This design was run with a modified .lib file in place of the original IHP SG13G2 PDK's. Gate delays, capacitances and power were changed (see the excerpt below), so these are not the results of the original IHP SG13G2. The PDK's .lef, .gds and wire RC files are unchanged.

### src/rtl/bus_arbiter7.sv
// bus_arbiter7: shares one 8-bit tri-state bus among requesters 1..7.
// Issues a one-hot grant that also drives the drive8 enables, and can limit
// how long one owner keeps the bus. A one-cycle idle gap always separates
// two owners, so two drivers are never enabled in the same cycle.
//
// Request/grant handshake: a[i] is a level request. The owner keeps the bus
// while a[i] stays high (and, if MAXHOLD != 0, until it has held the bus for
// MAXHOLD cycles). A request seen at an arbitration edge is granted at that
// same edge; a request that rises and falls while another owner holds the
// bus is not remembered.
module bus_arbiter7 #(
    parameter int MAXHOLD    = 8,
    parameter int ROUNDROBIN = 0
) (
    input  logic       c,
    input  logic       r,
    input  logic [7:1] a,
    output logic [7:1] g,
    output logic [7:1] e,
    output logic [2:0] y,
    output logic       busy
);

    localparam logic [1:0] ST_IDLE = 2'd0;
    localparam logic [1:0] ST_OWN  = 2'd1;
    localparam logic [1:0] ST_GAP  = 2'd2;

    // Counter only needs to reach MAXHOLD; one bit suffices when unlimited.
    localparam int              CW      = (MAXHOLD < 1) ? 1 : $clog2(MAXHOLD + 1);
    localparam logic [CW-1:0]   CNT_MAX = CW'(MAXHOLD);

    logic [1:0]    state_q, state_d;
    logic [7:1]    grant_q, grant_d;
    logic [2:0]    owner_q, owner_d;
    logic [2:0]    last_q,  last_d;
    logic [CW-1:0] cnt_q,   cnt_d;
    logic          busy_q,  busy_d;

    logic [7:0]    a_ext;
    logic [2:0]    win;
    logic [7:0]    win_onehot;
    logic          release_own;

    // Bit 0 padding lets the owner number (0..7) index requests directly.
    assign a_ext      = {a, 1'b0};
    assign win_onehot = 8'd1 << win;

    // Winner selection: lowest index, or first index after the last owner.
    always_comb begin
        win = 3'd0;
        if (ROUNDROBIN == 0) begin
            for (int i = 7; i >= 1; i--) begin
                if (a_ext[i]) win = 3'(i);
            end
        end else begin
            // Scan order last+1 .. last+7 (wrapping 7 -> 1); the loop runs
            // backwards so the earliest position in that order wins.
            for (int k = 7; k >= 1; k--) begin
                if (a_ext[((int'(last_q) + k - 1) % 7) + 1])
                    win = 3'(((int'(last_q) + k - 1) % 7) + 1);
            end
        end
    end

    // Owner gives up the bus when its request drops or its time is up.
    always_comb begin
        release_own = !a_ext[owner_q];
        if (MAXHOLD != 0 && cnt_q == CNT_MAX) release_own = 1'b1;
    end

    // Next-state logic for the IDLE / OWN / GAP sequence.
    always_comb begin
        state_d = state_q;
        grant_d = grant_q;
        owner_d = owner_q;
        last_d  = last_q;
        cnt_d   = cnt_q;
        case (state_q)
            ST_IDLE, ST_GAP: begin
                if (a != 7'd0) begin
                    state_d = ST_OWN;
                    grant_d = win_onehot[7:1];
                    owner_d = win;
                    cnt_d   = CW'(1);
                end else begin
                    state_d = ST_IDLE;
                    grant_d = 7'd0;
                    owner_d = 3'd0;
                end
            end
            ST_OWN: begin
                if (release_own) begin
                    state_d = ST_GAP;
                    grant_d = 7'd0;
                    owner_d = 3'd0;
                    last_d  = owner_q;
                end else if (!(&cnt_q)) begin
                    // Saturating count: harmless wrap-free when unlimited.
                    cnt_d = cnt_q + 1'b1;
                end
            end
            default: begin
                state_d = ST_IDLE;
                grant_d = 7'd0;
                owner_d = 3'd0;
            end
        endcase
        busy_d = (state_d != ST_IDLE);
    end

    // State registers with synchronous active-low reset.
    always_ff @(posedge c) begin
        if (!r) begin
            state_q <= ST_IDLE;
            grant_q <= 7'd0;
            owner_q <= 3'd0;
            last_q  <= 3'd0;
            cnt_q   <= '0;
            busy_q  <= 1'b0;
        end else begin
            state_q <= state_d;
            grant_q <= grant_d;
            owner_q <= owner_d;
            last_q  <= last_d;
            cnt_q   <= cnt_d;
            busy_q  <= busy_d;
        end
    end

    assign g    = grant_q;
    assign e    = grant_q;
    assign y    = owner_q;
    assign busy = busy_q;

endmodule

### config.mk
export PLATFORM = ihp-sg13g2
export DESIGN_NAME = bus_arbiter7
export DESIGN_NICKNAME = d
export VERILOG_FILES = /design/src/rtl/bus_arbiter7.sv
export SDC_FILE = /design/constraint.sdc
export NUM_CORES = 1
export LEC_CHECK = 0
export ABC_CLOCK_PERIOD_IN_PS = 2000
export BUFFER_PORTS_ARGS = -buffer_cell sg13g2_buf_2
export CORE_MARGIN = 24
export CORE_UTILIZATION = 25
export DETAILED_ROUTE_END_ITERATION = 10
export LIB_FILES = /design/modified/sg13g2_stdcell_typ_1p20V_25C.lib
export PLACE_DENSITY_LB_ADDON = 0.25
export SKIP_LAST_GASP = 1
export SYNTH_ARGS = -nofsm -noshare
export SYNTH_HDL_FRONTEND = slang
export SYNTH_SLANG_ARGS = --single-unit
### constraint.sdc
create_clock -name c -period 2 [get_ports c]
set_clock_uncertainty 0.15 [all_clocks]
set_input_delay 0.3 -clock c [delete_from_list [all_inputs] [get_ports c]]
set_output_delay 0.3 -clock c [all_outputs]
set_load 0.005 [all_outputs]
### ihp-sg13g2_excerpts/config.mk
# From ihp-sg13g2/config.mk (excerpt)
# The design's config.mk overrides what is set with ?=.
export DONT_USE_CELLS += \
sg13g2_lgcp_1 \
sg13g2_sighold \
sg13g2_slgcp_1 \
sg13g2_dfrbp_2
export CORE_MARGIN ?= 17.5
export PLACE_DENSITY ?= 0.65
export MIN_ROUTING_LAYER    ?= Metal2
export MAX_ROUTING_LAYER    ?= Metal5
### ihp-sg13g2_excerpts/tech.lef
# From ihp-sg13g2/lef/sg13g2_tech.lef (excerpt)
LAYER Metal1
  TYPE ROUTING ;
  DIRECTION HORIZONTAL ;
  PITCH 0.42 ;
  WIDTH 0.16 ;
END Metal1
LAYER Metal2
  TYPE ROUTING ;
  DIRECTION VERTICAL ;
  PITCH 0.48 ;
  WIDTH 0.20 ;
END Metal2
LAYER Metal3
  TYPE ROUTING ;
  DIRECTION HORIZONTAL ;
  PITCH 0.42 ;
  WIDTH 0.20 ;
END Metal3
LAYER Metal4
  TYPE ROUTING ;
  DIRECTION VERTICAL ;
  PITCH 0.48 ;
  WIDTH 0.20 ;
END Metal4
LAYER Metal5
  TYPE ROUTING ;
  DIRECTION HORIZONTAL ;
  PITCH 0.42 ;
  WIDTH 0.20 ;
END Metal5
# From ihp-sg13g2/lef/sg13g2_stdcell.lef (excerpt)
SITE CoreSite
  CLASS CORE ;
  SIZE 0.48 BY 3.78 ;
END CoreSite
### ihp-sg13g2_excerpts/setRC.tcl
# From ihp-sg13g2/setRC.tcl (excerpt)
# Resistance in kohm and capacitance in pF, per um of wire. Final timing uses extracted values instead.
set_layer_rc -layer Metal2 -resistance 2.53519E-03 -capacitance 1.69121E-04
set_layer_rc -layer Metal3 -resistance 1.54329E-03 -capacitance 1.82832E-04
set_layer_rc -layer Metal4 -resistance 6.31424E-04 -capacitance 1.66454E-04
set_layer_rc -layer Metal5 -resistance 6.84051E-04 -capacitance 8.57431E-05
set_wire_rc -signal -resistance 2.07259E-03 -capacitance 1.73072E-04
set_wire_rc -clock -resistance 2.48603E-03 -capacitance 1.44812E-04
### ihp-sg13g2_excerpts/modified/cells.lib
/* Modified .lib (not the original IHP SG13G2 values) */
/* An excerpt, not the whole library; the values are the modified ones that the flow read. Cells:
   for some kinds of gate, the type with the most instances after synthesis of the first run. Some
   cells of the worst setup path after synthesis of the first run are included. Delay tables are
   given for some arcs of that path, cut to the rows and columns near its slews and loads. Of an
   arc's conditions, only those that set its delay on the path are kept. The other tables are
   samples, cut to their first index points. Everything else is left out. */
/* /design/modified/sg13g2_stdcell_typ_1p20V_25C.lib (modified) */
library (sg13g2_stdcell_typ_1p20V_25C) {
  delay_model : table_lookup;
  capacitive_load_unit (1,pf);
  leakage_power_unit : "1pW";
  time_unit : "1ns";
  voltage_unit : "1V";
  input_threshold_pct_fall : 50;
  input_threshold_pct_rise : 50;
  nom_voltage : 1.2;
  output_threshold_pct_fall : 50;
  output_threshold_pct_rise : 50;
  slew_lower_threshold_pct_fall : 20;
  slew_lower_threshold_pct_rise : 20;
  slew_upper_threshold_pct_fall : 80;
  slew_upper_threshold_pct_rise : 80;
  power_lut_template (POWER_7x7ds1) {
    variable_1 : input_transition_time;
    variable_2 : total_output_net_capacitance;
  }
  lu_table_template (TIMING_DELAY_7x7ds1) {
    variable_1 : input_net_transition;
    variable_2 : total_output_net_capacitance;
  }
  power_lut_template (passive_POWER_7x1ds1) {
    variable_1 : input_transition_time;
  }
  cell (sg13g2_a21oi_1) {
    area : 9.072;
    cell_leakage_power : 46.9356;
    pin (Y) {
      direction : "output";
      function : "!((A1*A2)+B1)";
    }
    pin (A1) {
      direction : "input";
      capacitance : 0.0029235;
    }
    pin (A2) {
      direction : "input";
      capacitance : 0.00295801;
    }
    pin (B1) {
      direction : "input";
      capacitance : 0.00279194;
    }
  }
  cell (sg13g2_a221oi_1) {
    area : 14.5152;
    pin (Y) {
      direction : "output";
      function : "!((A1*A2)+(B1*B2)+C1)";
      timing () {
        related_pin : "A2";
        timing_sense : negative_unate;
        timing_type : combinational;
        when : "(A1 * B1 * !B2 * !C1)";
        cell_rise (TIMING_DELAY_7x7ds1) {
          index_1 ("0.0186, 0.0966");
          index_2 ("0.001, 0.0234, 0.039");
          values ( \
            "0.143531, 0.385118, 0.551166", \
            "0.180154, 0.423262, 0.58956" \
          );
        }
      }
    }
    pin (A1) {
      direction : "input";
      capacitance : 0.00287755;
    }
    pin (A2) {
      direction : "input";
      capacitance : 0.0029124;
    }
    pin (B1) {
      direction : "input";
      capacitance : 0.00283679;
    }
    pin (B2) {
      direction : "input";
      capacitance : 0.00292997;
    }
    pin (C1) {
      direction : "input";
      capacitance : 0.00277022;
    }
  }
  cell (sg13g2_and2_1) {
    area : 9.072;
    cell_leakage_power : 57.7962;
    pin (X) {
      direction : "output";
      function : "(A*B)";
    }
    pin (A) {
      direction : "input";
      capacitance : 0.00236458;
    }
    pin (B) {
      direction : "input";
      capacitance : 0.00235859;
    }
  }
  cell (sg13g2_and2_2) {
    area : 10.8864;
    pin (X) {
      direction : "output";
      function : "(A*B)";
      timing () {
        related_pin : "B";
        timing_sense : positive_unate;
        timing_type : combinational;
        cell_fall (TIMING_DELAY_7x7ds1) {
          index_1 ("0.0186, 0.0966");
          index_2 ("0.001, 0.0468");
          values ( \
            "0.0640674, 0.119687", \
            "0.0981656, 0.154532" \
          );
        }
      }
    }
    pin (A) {
      direction : "input";
      capacitance : 0.00236094;
    }
    pin (B) {
      direction : "input";
      capacitance : 0.00237449;
    }
  }
  cell (sg13g2_buf_1) {
    area : 7.2576;
    cell_leakage_power : 75.0156;
    pin (X) {
      direction : "output";
      function : "A";
    }
    pin (A) {
      direction : "input";
      capacitance : 0.00169754;
    }
  }
  cell (sg13g2_buf_8) {
    area : 23.5872;
    pin (X) {
      direction : "output";
      function : "A";
      timing () {
        related_pin : "A";
        timing_sense : positive_unate;
        timing_type : combinational;
        cell_fall (TIMING_DELAY_7x7ds1) {
          index_1 ("0.0186, 0.0966");
          index_2 ("0.001, 0.1872");
          values ( \
            "0.0630408, 0.128584", \
            "0.100198, 0.166951" \
          );
        }
      }
    }
    pin (A) {
      direction : "input";
      capacitance : 0.00642433;
    }
  }
  cell (sg13g2_dfrbpq_1) {
    area : 48.9888;
    cell_leakage_power : 372.677;
    pin (Q) {
      direction : "output";
      function : "IQ";
      timing () {
        related_pin : "CLK";
        timing_sense : non_unate;
        timing_type : rising_edge;
        cell_rise (TIMING_DELAY_7x7ds1) {
          index_1 ("0.0186, 0.0966");
          index_2 ("0.001, 0.0234");
          values ( \
            "0.139118, 0.197185", \
            "0.172556, 0.231135" \
          );
        }
      }
    }
    pin (CLK) {
      direction : "input";
      capacitance : 0.00202187;
      internal_power () {
        rise_power (passive_POWER_7x1ds1) {
          index_1 ("0.0186, 0.0966, 0.174");
          values ( \
            "0.00596527, 0.00575667, 0.00577093" \
          );
        }
      }
    }
    pin (D) {
      direction : "input";
      capacitance : 0.00103632;
    }
    pin (RESET_B) {
      direction : "input";
      capacitance : 0.00371326;
    }
    ff (IQ,IQN) {
      clear : "RESET_B'";
      clocked_on : "CLK";
      next_state : "D";
    }
  }
  cell (sg13g2_inv_1) {
    area : 5.4432;
    cell_leakage_power : 49.7725;
    pin (Y) {
      direction : "output";
      function : "!(A)";
      timing () {
        related_pin : "A";
        timing_sense : negative_unate;
        timing_type : combinational;
        cell_rise (TIMING_DELAY_7x7ds1) {
          index_1 ("0.0186, 0.0966");
          index_2 ("0.001, 0.0234, 0.039");
          values ( \
            "0.0226212, 0.0933866, 0.140951", \
            "0.0438167, 0.140117, 0.189576" \
          );
        }
      }
      internal_power () {
        related_pin : "A";
        rise_power (POWER_7x7ds1) {
          index_1 ("0.0186, 0.0966");
          index_2 ("0.001, 0.0234");
          values ( \
            "0.00101731, 0.0013082", \
            "0.00101701, 0.00114627" \
          );
        }
      }
    }
    pin (A) {
      direction : "input";
      capacitance : 0.0026954;
    }
  }
  cell (sg13g2_mux2_1) {
    area : 18.144;
    cell_leakage_power : 133.023;
    pin (X) {
      direction : "output";
      function : "(!S*A0)+(S*A1)";
      timing () {
        related_pin : "A0";
        timing_sense : positive_unate;
        timing_type : combinational;
        cell_fall (TIMING_DELAY_7x7ds1) {
          index_1 ("0.0186, 0.0966, 0.174");
          index_2 ("0.001, 0.0234");
          values ( \
            "0.0651142, 0.114983", \
            "0.0862846, 0.136884", \
            "0.102323, 0.154442" \
          );
        }
      }
    }
    pin (A0) {
      direction : "input";
      capacitance : 0.00239127;
    }
    pin (A1) {
      direction : "input";
      capacitance : 0.00248076;
    }
    pin (S) {
      direction : "input";
      capacitance : 0.00434327;
    }
  }
  cell (sg13g2_nand2b_1) {
    area : 9.072;
    cell_leakage_power : 72.0261;
    pin (Y) {
      direction : "output";
      function : "!(!A_N*B)";
      timing () {
        related_pin : "A_N";
        timing_sense : positive_unate;
        timing_type : combinational;
        cell_rise (TIMING_DELAY_7x7ds1) {
          index_1 ("0.0186, 0.0966, 0.174");
          index_2 ("0.001, 0.0234, 0.039");
          values ( \
            "0.0406301, 0.0916991, 0.125646", \
            "0.0666441, 0.118158, 0.152251", \
            "0.0830505, 0.135036, 0.169074" \
          );
        }
      }
    }
    pin (A_N) {
      direction : "input";
      capacitance : 0.00161437;
    }
    pin (B) {
      direction : "input";
      capacitance : 0.00217827;
    }
  }
  cell (sg13g2_nor2_1) {
    area : 7.2576;
    cell_leakage_power : 58.0465;
    pin (Y) {
      direction : "output";
      function : "!(A+B)";
    }
    pin (A) {
      direction : "input";
      capacitance : 0.0026758;
    }
    pin (B) {
      direction : "input";
      capacitance : 0.00256877;
    }
  }
  cell (sg13g2_nor3_2) {
    area : 16.3296;
    pin (Y) {
      direction : "output";
      function : "!(A+B+C)";
      timing () {
        related_pin : "B";
        timing_sense : negative_unate;
        timing_type : combinational;
        cell_rise (TIMING_DELAY_7x7ds1) {
          index_1 ("0.0186, 0.0966, 0.174");
          index_2 ("0.001, 0.0468");
          values ( \
            "0.0582278, 0.242455", \
            "0.0803192, 0.268639", \
            "0.0934245, 0.292208" \
          );
        }
      }
    }
    pin (A) {
      direction : "input";
      capacitance : 0.00506853;
    }
    pin (B) {
      direction : "input";
      capacitance : 0.00506158;
    }
    pin (C) {
      direction : "input";
      capacitance : 0.00490323;
    }
  }
  cell (sg13g2_o21ai_1) {
    area : 9.072;
    cell_leakage_power : 50.656;
    pin (Y) {
      direction : "output";
      function : "!((A1+A2)*B1)";
      timing () {
        related_pin : "A1";
        timing_sense : negative_unate;
        timing_type : combinational;
        cell_rise (TIMING_DELAY_7x7ds1) {
          index_1 ("0.0186, 0.0966, 0.174");
          index_2 ("0.001, 0.0234, 0.039");
          values ( \
            "0.0561469, 0.187847, 0.278027", \
            "0.0800926, 0.215067, 0.305484", \
            "0.0956626, 0.238363, 0.329111" \
          );
        }
      }
      internal_power () {
        related_pin : "B1";
        rise_power (POWER_7x7ds1) {
          index_1 ("0.0186, 0.0966, 0.174");
          index_2 ("0.001, 0.0234, 0.039");
          values ( \
            "0.00150174, 0.00195714, 0.00195038", \
            "0.00136574, 0.00174785, 0.0017824", \
            "0.00149723, 0.00161957, 0.00174049" \
          );
        }
      }
    }
    pin (A1) {
      direction : "input";
      capacitance : 0.00333783;
    }
    pin (A2) {
      direction : "input";
      capacitance : 0.00330719;
    }
    pin (B1) {
      direction : "input";
      capacitance : 0.00317753;
    }
  }
  cell (sg13g2_tiehi) {
    area : 7.2576;
    cell_leakage_power : 40.0656;
    pin (L_HI) {
      direction : "output";
      function : "1";
    }
  }
}
# results with the modified .lib
# The excerpt's cells in the synthesized netlist of the first run
# synth_cell_usage
lib_cell	count	area_um2
dfrbpq_1	17	832.8
inv_1	15	81.6
o21ai_1	12	108.9
a21oi_1	8	72.6
nor2_1	8	58.1
buf_1	7	50.8
nand2b_1	5	45.4
and2_1	3	27.2
buf_8	2	47.2
mux2_1	2	36.3
nor3_2	1	16.3
a221oi_1	1	14.5
and2_2	1	10.9
tiehi	1	7.3
other types (15)	35	366.4
total	118	1776.2

# Cell delays on the worst setup path before layout of the first run
# No wires, ideal clock.
# synth_launch
path_type	input-to-reg
port_arrival_ns	0.3000
# synth_path_arcs
lib_cell	pins	edges	input_transition_ns	fanout	output_load_pF	arc_delay_ns
buf_8	A->X	fall->fall	0.0000	8	0.0221	0.0616
mux2_1	A0->X	fall->fall	0.0232	1	0.0029	0.0705
a221oi_1	A2->Y	fall->rise	0.0233	2	0.0077	0.2178
nor4_2	D->Y	rise->fall	0.1987	3	0.0069	0.0678
and2_2	B->X	fall->fall	0.0474	2	0.0094	0.0869
buf_8	A->X	fall->fall	0.0268	10	0.0264	0.0759
and3_1	B->X	fall->fall	0.0257	1	0.0051	0.0684
nor3_2	B->Y	fall->rise	0.0250	1	0.0010	0.0602
# synth_capture
arrival_ns	1.0090
t_required_ns	1.7394
path_slack_ns	0.7304

# results with the modified .lib
==> run_results.csv, run 1 <==
group,metric,value,unit
drt,drtIter0Drc,22,
yosys,netlist_area,1776,µm²
clock_network,root_buffer,"buf_4",
status,status,"complete, no violations",
floorplan,core_area,6668,µm²
timing,maxSlewViolCount,0,
setup_path,cp_data_required_time,1.91,ns
clock_network,clock_latency,0.18,ns
layout,area_delta_synth_final,20.22,%
floorplan,nWellTaps,0,
global_route,grt_pass1_vias,884,
yosys,ys_types,29,
layout,layout-drive-gt1-share,0.2500,
yosys,synth-seq-area-share,0.4689,
power,swShare,0.2430,
yosys,ys_ff_latch,17,
yosys,syn_avg_cell_area,15.05,µm²
floorplan,rows,21,
drt,routed_wl,3686,µm
drt,routed-wl-metal3,1728,µm
drt,num_vias,892,
power,peakVddDrop,1137,µV
job,cap_violations,0,
power,p_sw,0.0001128,W
clock_network,cts_setup_buffers,0,
timing,relSlewSlack,0.9070,
placed_design,dpl-instance-area,2036,µm²
power,pwr-share-clk,0.311,
placed_design,port_buffers,26,
floorplan,io_pins,27,
timing,hold_viol_final,0,
clock_network,cts_tree,"done",
drt,wl_metal2,1931,µm
power,power_frac_seq,0.569,
floorplan,die_x,132.3,µm
setup_path,setup.worst_path.class,"flip-flop to flip-flop",
power,p_leak,195.8,nW
global_route,antenna_found_initial,0,
global_route,globalRouteTotalUtil,0.03002,
setup_path,cp-start-kind,"flip-flop",
clock_network,htree_levels,2,
timing,holdWs,0.1091,ns
layout,finalNetCount,168,
layout,finalNonFillerCells,160,
setup_path,reg2reg_depth,7,
clock_network,cts.path.max_buffers,2,
power,pwr-share-comb,0.119,
drt,wl_metal4,26,µm
layout,design_area,2136,µm²
min_path,hold_path_class,"flip-flop to flip-flop",
drt,drc,0,
timing,fin_crit_sh,0.6827,
setup_path,end_kind,"flip-flop",
floorplan,initial_core_util,0.2664,
clock_network,clkSlewWorstSetupHoldPaths,0.04,ns
setup_path,r2r_start,"y[2]",
global_route,grt_pass1_wl,5796,µm
clock_network,cts_resized,0,
global_route,grt-ovfl-total,0,
drt,first_pass_iters,4,
timing,timing.final.crit_period,1.365,ns
timing,tightestPinTransition,0.2332,ns
min_path,min_from,"e[4]",
placed_design,dpl.cell_count,152,
setup_path,r2r_slack,0.63,ns
timing,setup_violations,0,
setup_path,arrival,1.28,ns
timing,clock.fmax,732.4,MHz
placed_design,gp_congestion,0.5169,
placed_design,dp_hpwl,2941,µm
drt,wire_per_inst,23.04,µm
clock_network,cts_hold_buf,0,
timing,drv_fanout,0,
floorplan,die_area,17500,µm²
min_path,hold_end,"e[4]",
yosys,synth_cells,118,
timing,rsz0062_at_grt,"no",
floorplan,die_height,132.3,µm
clock_network,cts_sinks,17,
drt,route.detailed.vias_per_inst,5.575,
min_path,hold_depth,2,
clock_network,cts_buffers,5,
power,internal_power,0.0003512,W
yosys,ys_warn_count,1,
global_route,grt_max_degree,9,
drt,ant_nets,0,
setup_path,crit_fanout,7,
layout,diodes,0,
timing,fin_tns_setup,0,ns
power,p_per_area,217.4,nW/µm²
setup_path,rr_endpoint,"cnt_q[1]",
## placed cells by master, fill, tap and decap left out
cell type and count:
nor3_1 5, and3_1 1, tiehi 17, buf_1 2, a221oi_1 1, nor2b_1 4
nor4_1 3, and4_1 1, nor3_2 1, nor2_1 8, mux2_1 2, inv_1 15
o21ai_1 12, and2_1 3, a21oi_1 8, nand3b_1 3, nand2_2 1, a21o_1 1
nor2b_2 1, nor4_2 1, nand2b_1 5, buf_2 29, dfrbpq_1 17, and2_2 1
nand3_1 4, buf_4 5, a22oi_1 3, nand2_1 5, a21oi_2 1
## through the flow
stage | util | setup slack, ns | power (W)
floorplan | - | 0.7304 | 0.0003016
global placement | 0.3053 | 0.5217 | 0.0003214
detailed placement | 0.3053 | 0.4989 | 0.0003220
CTS | 0.3203 | 0.6360 | 0.0004725
global route | 0.3203 | 0.4872 | 0.0004964
finish | 0.3203 | 0.6346 | 0.0004642
## cells by family (layout without fill, tap and decap cells)
kind of cell	count (synthesis)	count (layout)	synth area share
buf+inv	25	51	0.1062
mux	2	2	0.02043
other cells	1	17	0.004086
simple gates	47	47	0.2564
compound gates	26	26	0.1440
flops	17	17	0.4689
## sequential cells by signal, indices dropped and copies added, names as in the netlist
register,count
e,7
cnt_q,4
y,3
state_q,2
busy,1
## Yosys cell counts, drive strengths merged
cell type / instances / area (µm²)
mux2: 2 / 36.29
a22oi: 3 / 32.55
nor2b: 5 / 48.99
nor3: 6 / 61.69
dfrbpq: 17 / 832.8
a221oi: 1 / 14.52
nand2b: 5 / 45.36
nor4: 4 / 54.43
nand2: 6 / 47.17
and3: 1 / 12.70
buf: 10 / 107.0
a21o: 1 / 12.70
tiehi: 1 / 7.258
nand3b: 3 / 38.10
nor2: 8 / 58.06
nand3: 4 / 36.29
o21ai: 12 / 108.9
a21oi: 9 / 87.09
and4: 1 / 14.52
and2: 4 / 38.10
inv: 15 / 81.65
## worst max-delay path by stage
stage,startpoint,endpoint,depth (start not counted)
6_report,y[2],cnt_q[1],7
2_1_floorplan,a[1],cnt_q[0],8
4_1_cts,y[2],cnt_q[1],7
3_3_place_gp,a[1],cnt_q[1],8
5_1_grt,y[2],cnt_q[3],7
3_5_place_dp,a[1],cnt_q[1],8
## power by group through the flow
stage | logic [W] | clock network, W | registers (W)
CTS | 0.0000552 | 0.000153 | 0.000265
finish | 0.0000554 | 0.000144 | 0.000264
detailed placement | 0.0000548 | 0 | 0.000267
floorplan | 0.0000367 | 0 | 0.000265
global route | 0.0000641 | 0.000167 | 0.000266
global placement | 0.0000547 | 0 | 0.000267
## layout make-up
| class | instances | area (µm²) |
|---|---|---|
| multi-input cells | 75 | 747.5 |
| inverters | 15 | 81.65 |
| flip-flops and latches | 17 | 832.8 |
| tie cells | 17 | 123.4 |
| clock buffers | 8 | 99.79 |
| repair buffers | 28 | 250.4 |
| fillers | 478 | 4532 |
## critical path: stages, from the launching register on
cell	delay, ns
dfrbpq_1	0.21
mux2_1	0.12
a221oi_1	0.25
nor4_2	0.08
and2_2	0.10
buf_1	0.13
a22oi_1	0.12
a21oi_1	0.09
## routing by layer
metal   GRT usage  vias to the layer above  share of wire
Metal1          -                      470              -
Metal4          0                        0         0.0071
Metal5          0                        -              0
Metal3    0.04748                       11           0.47
Metal2    0.07579                      411           0.52
Power figures use the tool's default switching activity.
==> run 2, diff against run 1 <==
ABC_CLOCK_PERIOD_IN_PS = 1300   (was 2000)
clock period = 1.3 ns   (was 2 ns; I/O delays follow)
# results with the modified .lib
==> run 2 against run 1 <==
Worst setup slack lost 0.56 ns. Cell count grew 7.5%. Wire length shrank 2.9%. Clock power grew 51%.
==> run_results.csv, run 2 (same netlist as run 1, synthesis figures left out) <==
group,metric,value,unit
drt,num_vias,913,
drt,top_layer,"Metal4",
timing,fin_ws,0.07603,ns
floorplan,io_pins,27,
clock_network,root_buffer,"buf_4",
setup_path,end_kind,"flip-flop",
setup_path,setup.worst_path.class,"flip-flop to flip-flop",
placed_design,port_buffers,26,
global_route,grt_max_degree,9,
timing,timing.final.crit_period,1.224,ns
global_route,grt_pass1_vias,925,
drt,drtIter0Drc,49,
setup_path,crit_start,"y[2]",
placed_design,dp_hpwl,2914,µm
floorplan,core_area,6668,µm²
floorplan,die_x,132.3,µm
drt,routed-wl-metal3,1731,µm
layout,layout_common_cells,"buf_2 (30), tiehi (17), dfrbpq_1 (16)",
drt,drc,0,
timing,fin_crit_sh,0.9415,
power,power_frac_seq,0.568,
drt,wl_metal2,1745,µm
setup_path,cp-start-kind,"flip-flop",
setup_path,reg2reg_depth,7,
power,p_sw,0.0001695,W
drt,routed_wl,3580,µm
layout,area_delta_synth_final,25.64,%
setup_path,r2r_slack,0.08,ns
layout,fin_util,0.3347,
setup_path,crit_end,"e[1]",
power,internal_power,0.0005459,W
drt,route.detailed.vias_per_inst,5.308,
global_route,grt-ovfl-total,0,
global_route,grt_pass1_wl,5680,µm
placed_design,dpl.cell_count,157,
drt,ant_nets,0,
clock_network,clkSlewWorstSetupHoldPaths,0.04,ns
floorplan,nWellTaps,0,
layout,layout-drive-gt1-share,0.2500,
power,pwr-share-clk,0.303,
floorplan,initial_core_util,0.2664,
layout,finalNonFillerCells,172,
setup_path,arrival,1.14,ns
clock_network,cts_tree,"done",
power,peakVddDrop,1734,µV
timing,setup_violations,0,
timing,tightestPinTransition,0.2136,ns
global_route,globalRouteTotalUtil,0.02991,
min_path,hold_path_class,"input pin to flip-flop",
placed_design,post-place-ws,0.003331,ns
setup_path,r2r_start,"y[2]",
clock_network,htree_levels,2,
layout,final_common_cell,"buf_2",
clock_network,clock_latency,0.18,ns
clock_network,cts.path.max_buffers,2,
setup_path,cp_data_required_time,1.22,ns
drt,wire_per_inst,20.81,µm
timing,hold_viol_final,0,
layout,finalNetCount,180,
setup_path,crit_fanout,6,
power,pwr-share-comb,0.129,
clock_network,cts_buffers,5,
setup_path,rr_endpoint,"e[1]",
layout,largest_register_ffs,7,
timing,rsz0062_at_grt,"yes",
layout,diodes,0,
status,status,"complete, no violations",
drt,first_pass_iters,4,
job,cap_violations,0,
power,swShare,0.2368,
floorplan,die_height,132.3,µm
timing,clock.fmax,817.0,MHz
global_route,antenna_found_initial,0,
timing,maxSlewViolCount,0,
clock_network,cts_hold_buf,0,
floorplan,rows,21,
power,p_per_area,320.6,nW/µm²
placed_design,gp_congestion,0.5184,
timing,drv_fanout,0,
floorplan,die_area,17500,µm²
timing,relSlewSlack,0.9148,
min_path,hold_depth,3,
clock_network,cts_sinks,17,
power,p_leak,193.0,nW
min_path,min_from,"r",
drt,wl_metal4,103,µm
run 2: worst max-delay path, cell delays in order (launching register included):
cell      delay (ns)
dfrbpq_2        0.19
mux2_1          0.11
a221oi_1        0.23
nor4_2          0.09
and2_2          0.11
buf_1           0.09
a22oi_1         0.10
nor2_1          0.05
run 2: power groups by stage:
stage	Combinational, W	Clock (W)	Sequential [W]
floorplan	0.0000565	0	0.000407
global placement	0.0000865	0	0.000410
detailed placement	0.0000868	0	0.000411
CTS	0.0000875	0.000231	0.000407
global route	0.000108	0.000262	0.000408
finish	0.0000921	0.000217	0.000406
run 2: layer usage:
layer | vias up | global-route usage
Metal1 | 495 | -
Metal2 | 405 | 0.07107
Metal3 | 13 | 0.05072
Metal4 | 0 | 0
Metal5 | - | 0
run 2: final cells by class:
type / count / area [µm²]
fillers: 460 / 4436
inverters: 15 / 81.65
clock buffers: 8 / 99.79
multi-input cells: 75 / 753.0
repair buffers: 40 / 339.3
tie cells: 17 / 123.4
flip-flops and latches: 17 / 834.6
run 2: metrics by stage:
| stage | power [W] | hold slack (ns) | cell area, µm² | setup TNS, ns |
|---|---|---|---|---|
| floorplan | 0.0004639 | 0.08591 | 1892 | 0 |
| global placement | 0.0004967 | 0.09768 | 2072 | 0 |
| detailed placement | 0.0004974 | 0.1004 | 2072 | 0 |
| CTS | 0.0007252 | 0.03465 | 2174 | 0 |
| global route | 0.0007781 | 0.03010 | 2232 | -0.02450 |
| finish | 0.0007155 | 0.04135 | 2232 | 0 |
run 2: worst min path at each step:
stage                 endpoint  slack [ns]
floorplan                 e[4]        0.09
global route        state_q[0]        0.03
CTS                 state_q[0]        0.03
global placement          e[5]         0.1
finish              state_q[0]        0.04
detailed placement        e[5]        0.10
run 2: what timing repair did:
item / in CTS / in global routing
resized for setup: 1 / 2
setup buffers: 0 / 7
pin swaps: 0 / 3
setup endpoints to repair: 1 / 8
==> run 3, diff against run 2 <==
PLACE_DENSITY_LB_ADDON = 0.1   (was 0.25)
# results with the modified .lib
==> run 3 against run 2 <==
Sequential cell count unchanged. Critical path depth grew 1. First-iteration DRC count fell by 6.1%. Register-to-register slack about the same. Critical path type unchanged. Non-clock buffer count up 1.
==> run_results.csv, run 3 (same netlist as run 1, synthesis figures left out) <==
group,metric,value,unit
setup_path,end_kind,"flip-flop",
floorplan,die_x,132.3,µm
drt,drc,0,
clock_network,cts_tree,"done",
power,p_sw,0.0001806,W
power,pwr-share-comb,0.132,
timing,setup_violations,0,
timing,fin_ws,0.06250,ns
timing,hold_viol_final,0,
floorplan,rows,21,
layout,layout-drive-gt1-share,0.2543,
timing,tightestPinTransition,0.2487,ns
drt,ant_nets,0,
layout,diodes,0,
floorplan,io_pins,27,
power,pwr-share-clk,0.310,
drt,routed-wl-metal3,1800,µm
power,p_leak,191.9,nW
layout,fillers,467,
drt,num_vias,907,
placed_design,post-place-ws,-0.04322,ns
timing,relSlewSlack,0.9008,
setup_path,arrival,1.15,ns
layout,area_delta_synth_final,26.97,%
global_route,globalRouteTotalUtil,0.03088,
setup_path,setup.worst_path.class,"flip-flop to flip-flop",
timing,maxSlewViolCount,0,
placed_design,gp_congestion,0.5054,
drt,first_pass_iters,4,
clock_network,cts.path.max_buffers,2,
layout,final_common_cell,"buf_2",
drt,wire_per_inst,21.78,µm
min_path,hold_path_class,"input pin to flip-flop",
clock_network,clkSlewWorstSetupHoldPaths,0.04,ns
floorplan,initial_core_util,0.2664,
layout,multi_input_area,753.0,µm²
power,p_per_area,322.8,nW/µm²
clock_network,cts_buffers,5,
layout,seq_area,834.6,µm²
layout,finalNetCount,181,
global_route,grt-ovfl-total,0,
power,swShare,0.2481,
setup_path,cp_data_required_time,1.21,ns
clock_network,htree_levels,2,
timing,timing.final.crit_period,1.238,ns
global_route,grt_pass1_wl,5860,µm
global_route,grt_max_degree,9,
drt,routed_wl,3768,µm
timing,clock.fmax,808.1,MHz
clock_network,root_buffer,"buf_4",
layout,fin_util,0.3382,
power,power_frac_seq,0.558,
placed_design,port_buffers,26,
placed_design,dp_hpwl,2952,µm
floorplan,die_area,17500,µm²
drt,wl_metal4,23,µm
status,status,"complete, no violations",
layout,largest_register_ffs,7,
timing,drv_fanout,0,
floorplan,core_area,6668,µm²
setup_path,cp-start-kind,"flip-flop",
clock_network,cts_sinks,17,
power,peakVddDrop,2309,µV
power,internal_power,0.0005472,W
job,cap_violations,0,
floorplan,die_height,132.3,µm
timing,rsz0062_at_grt,"yes",
layout,layout_common_cells,"buf_2 (30), tiehi (17), dfrbpq_1 (16)",
power,p_total,0.0007281,W
timing,fin_crit_sh,0.9519,
floorplan,nWellTaps,0,
drt,route.detailed.vias_per_inst,5.243,
setup_path,crit_fanout,7,
drt,wl_metal2,1944,µm
global_route,antenna_found_initial,0,
clock_network,clock_latency,0.18,ns
drt,drtIter0Drc,46,
global_route,grt_pass1_vias,953,
## run 3: cell count changes in the layout (fill, tap and decap cells not counted)
| cell | delta |
|---|---|
| buf_8 | +1 |
## run 3: critical path, cell delays in order, from the launching register on
cell	delay [ns]
dfrbpq_2	0.19
mux2_1	0.11
a221oi_1	0.16
buf_2	0.12
nor4_2	0.03
and2_2	0.10
buf_1	0.07
a22oi_1	0.09
a21oi_1	0.09
## run 3: worst paths after layout
kind              startpoint       end  slack (ns)  cells past startpoint
hold / removal          a[2]      e[2]        0.04                      3
setup / recovery        y[2]  cnt_q[1]        0.06                      8
hold reg to reg         e[5]      e[5]        0.10                      2
setup reg to reg        y[2]  cnt_q[1]        0.06                      8
## run 3: power groups by stage
stage | Clock (W) | Combinational (W) | Sequential (W)
2_1_floorplan | 0 | 0.0000565 | 0.000407
3_3_place_gp | 0 | 0.0000889 | 0.000410
3_5_place_dp | 0 | 0.0000883 | 0.000410
4_1_cts | 0.000239 | 0.0000935 | 0.000406
5_1_grt | 0.000267 | 0.000112 | 0.000408
6_report | 0.000226 | 0.0000963 | 0.000406
## run 3: metal layers
metal	share of wire	vias to the layer above	GRT usage
Metal1	-	499	-
Metal2	0.52	398	0.07107
Metal3	0.48	10	0.05415
Metal4	0.0061	0	0
Metal5	0	-	0
## run 3: per-stage QoR
step	setup TNS, ns	instances	hold slack, ns	area, µm²
after floorplan	0	134	0.08591	1892
after global placement	-0.1161	156	0.08729	2067
after detailed placement	-0.2126	156	0.09229	2067
after CTS	0	170	0.02146	2212
after global routing	-0.04402	173	0.03107	2255
final	0	173	0.03701	2255
## run 3: what timing repair did
action                     4_1_cts  5_1_grt
setup endpoints to repair        8       15
pin swaps                        3        6
hold buffers                     0        0
setup buffers                    6        5
gates resized for setup          1        2
## run 3: cell type report
type                            count  share of cell area
Sequential cell                    17              0.3701
Inverter                           15             0.03620
Multi-Input combinational cell     75              0.3339
Clock buffer                        8             0.04425
Tie cell                           17             0.05471
Timing Repair Buffer               41              0.1609
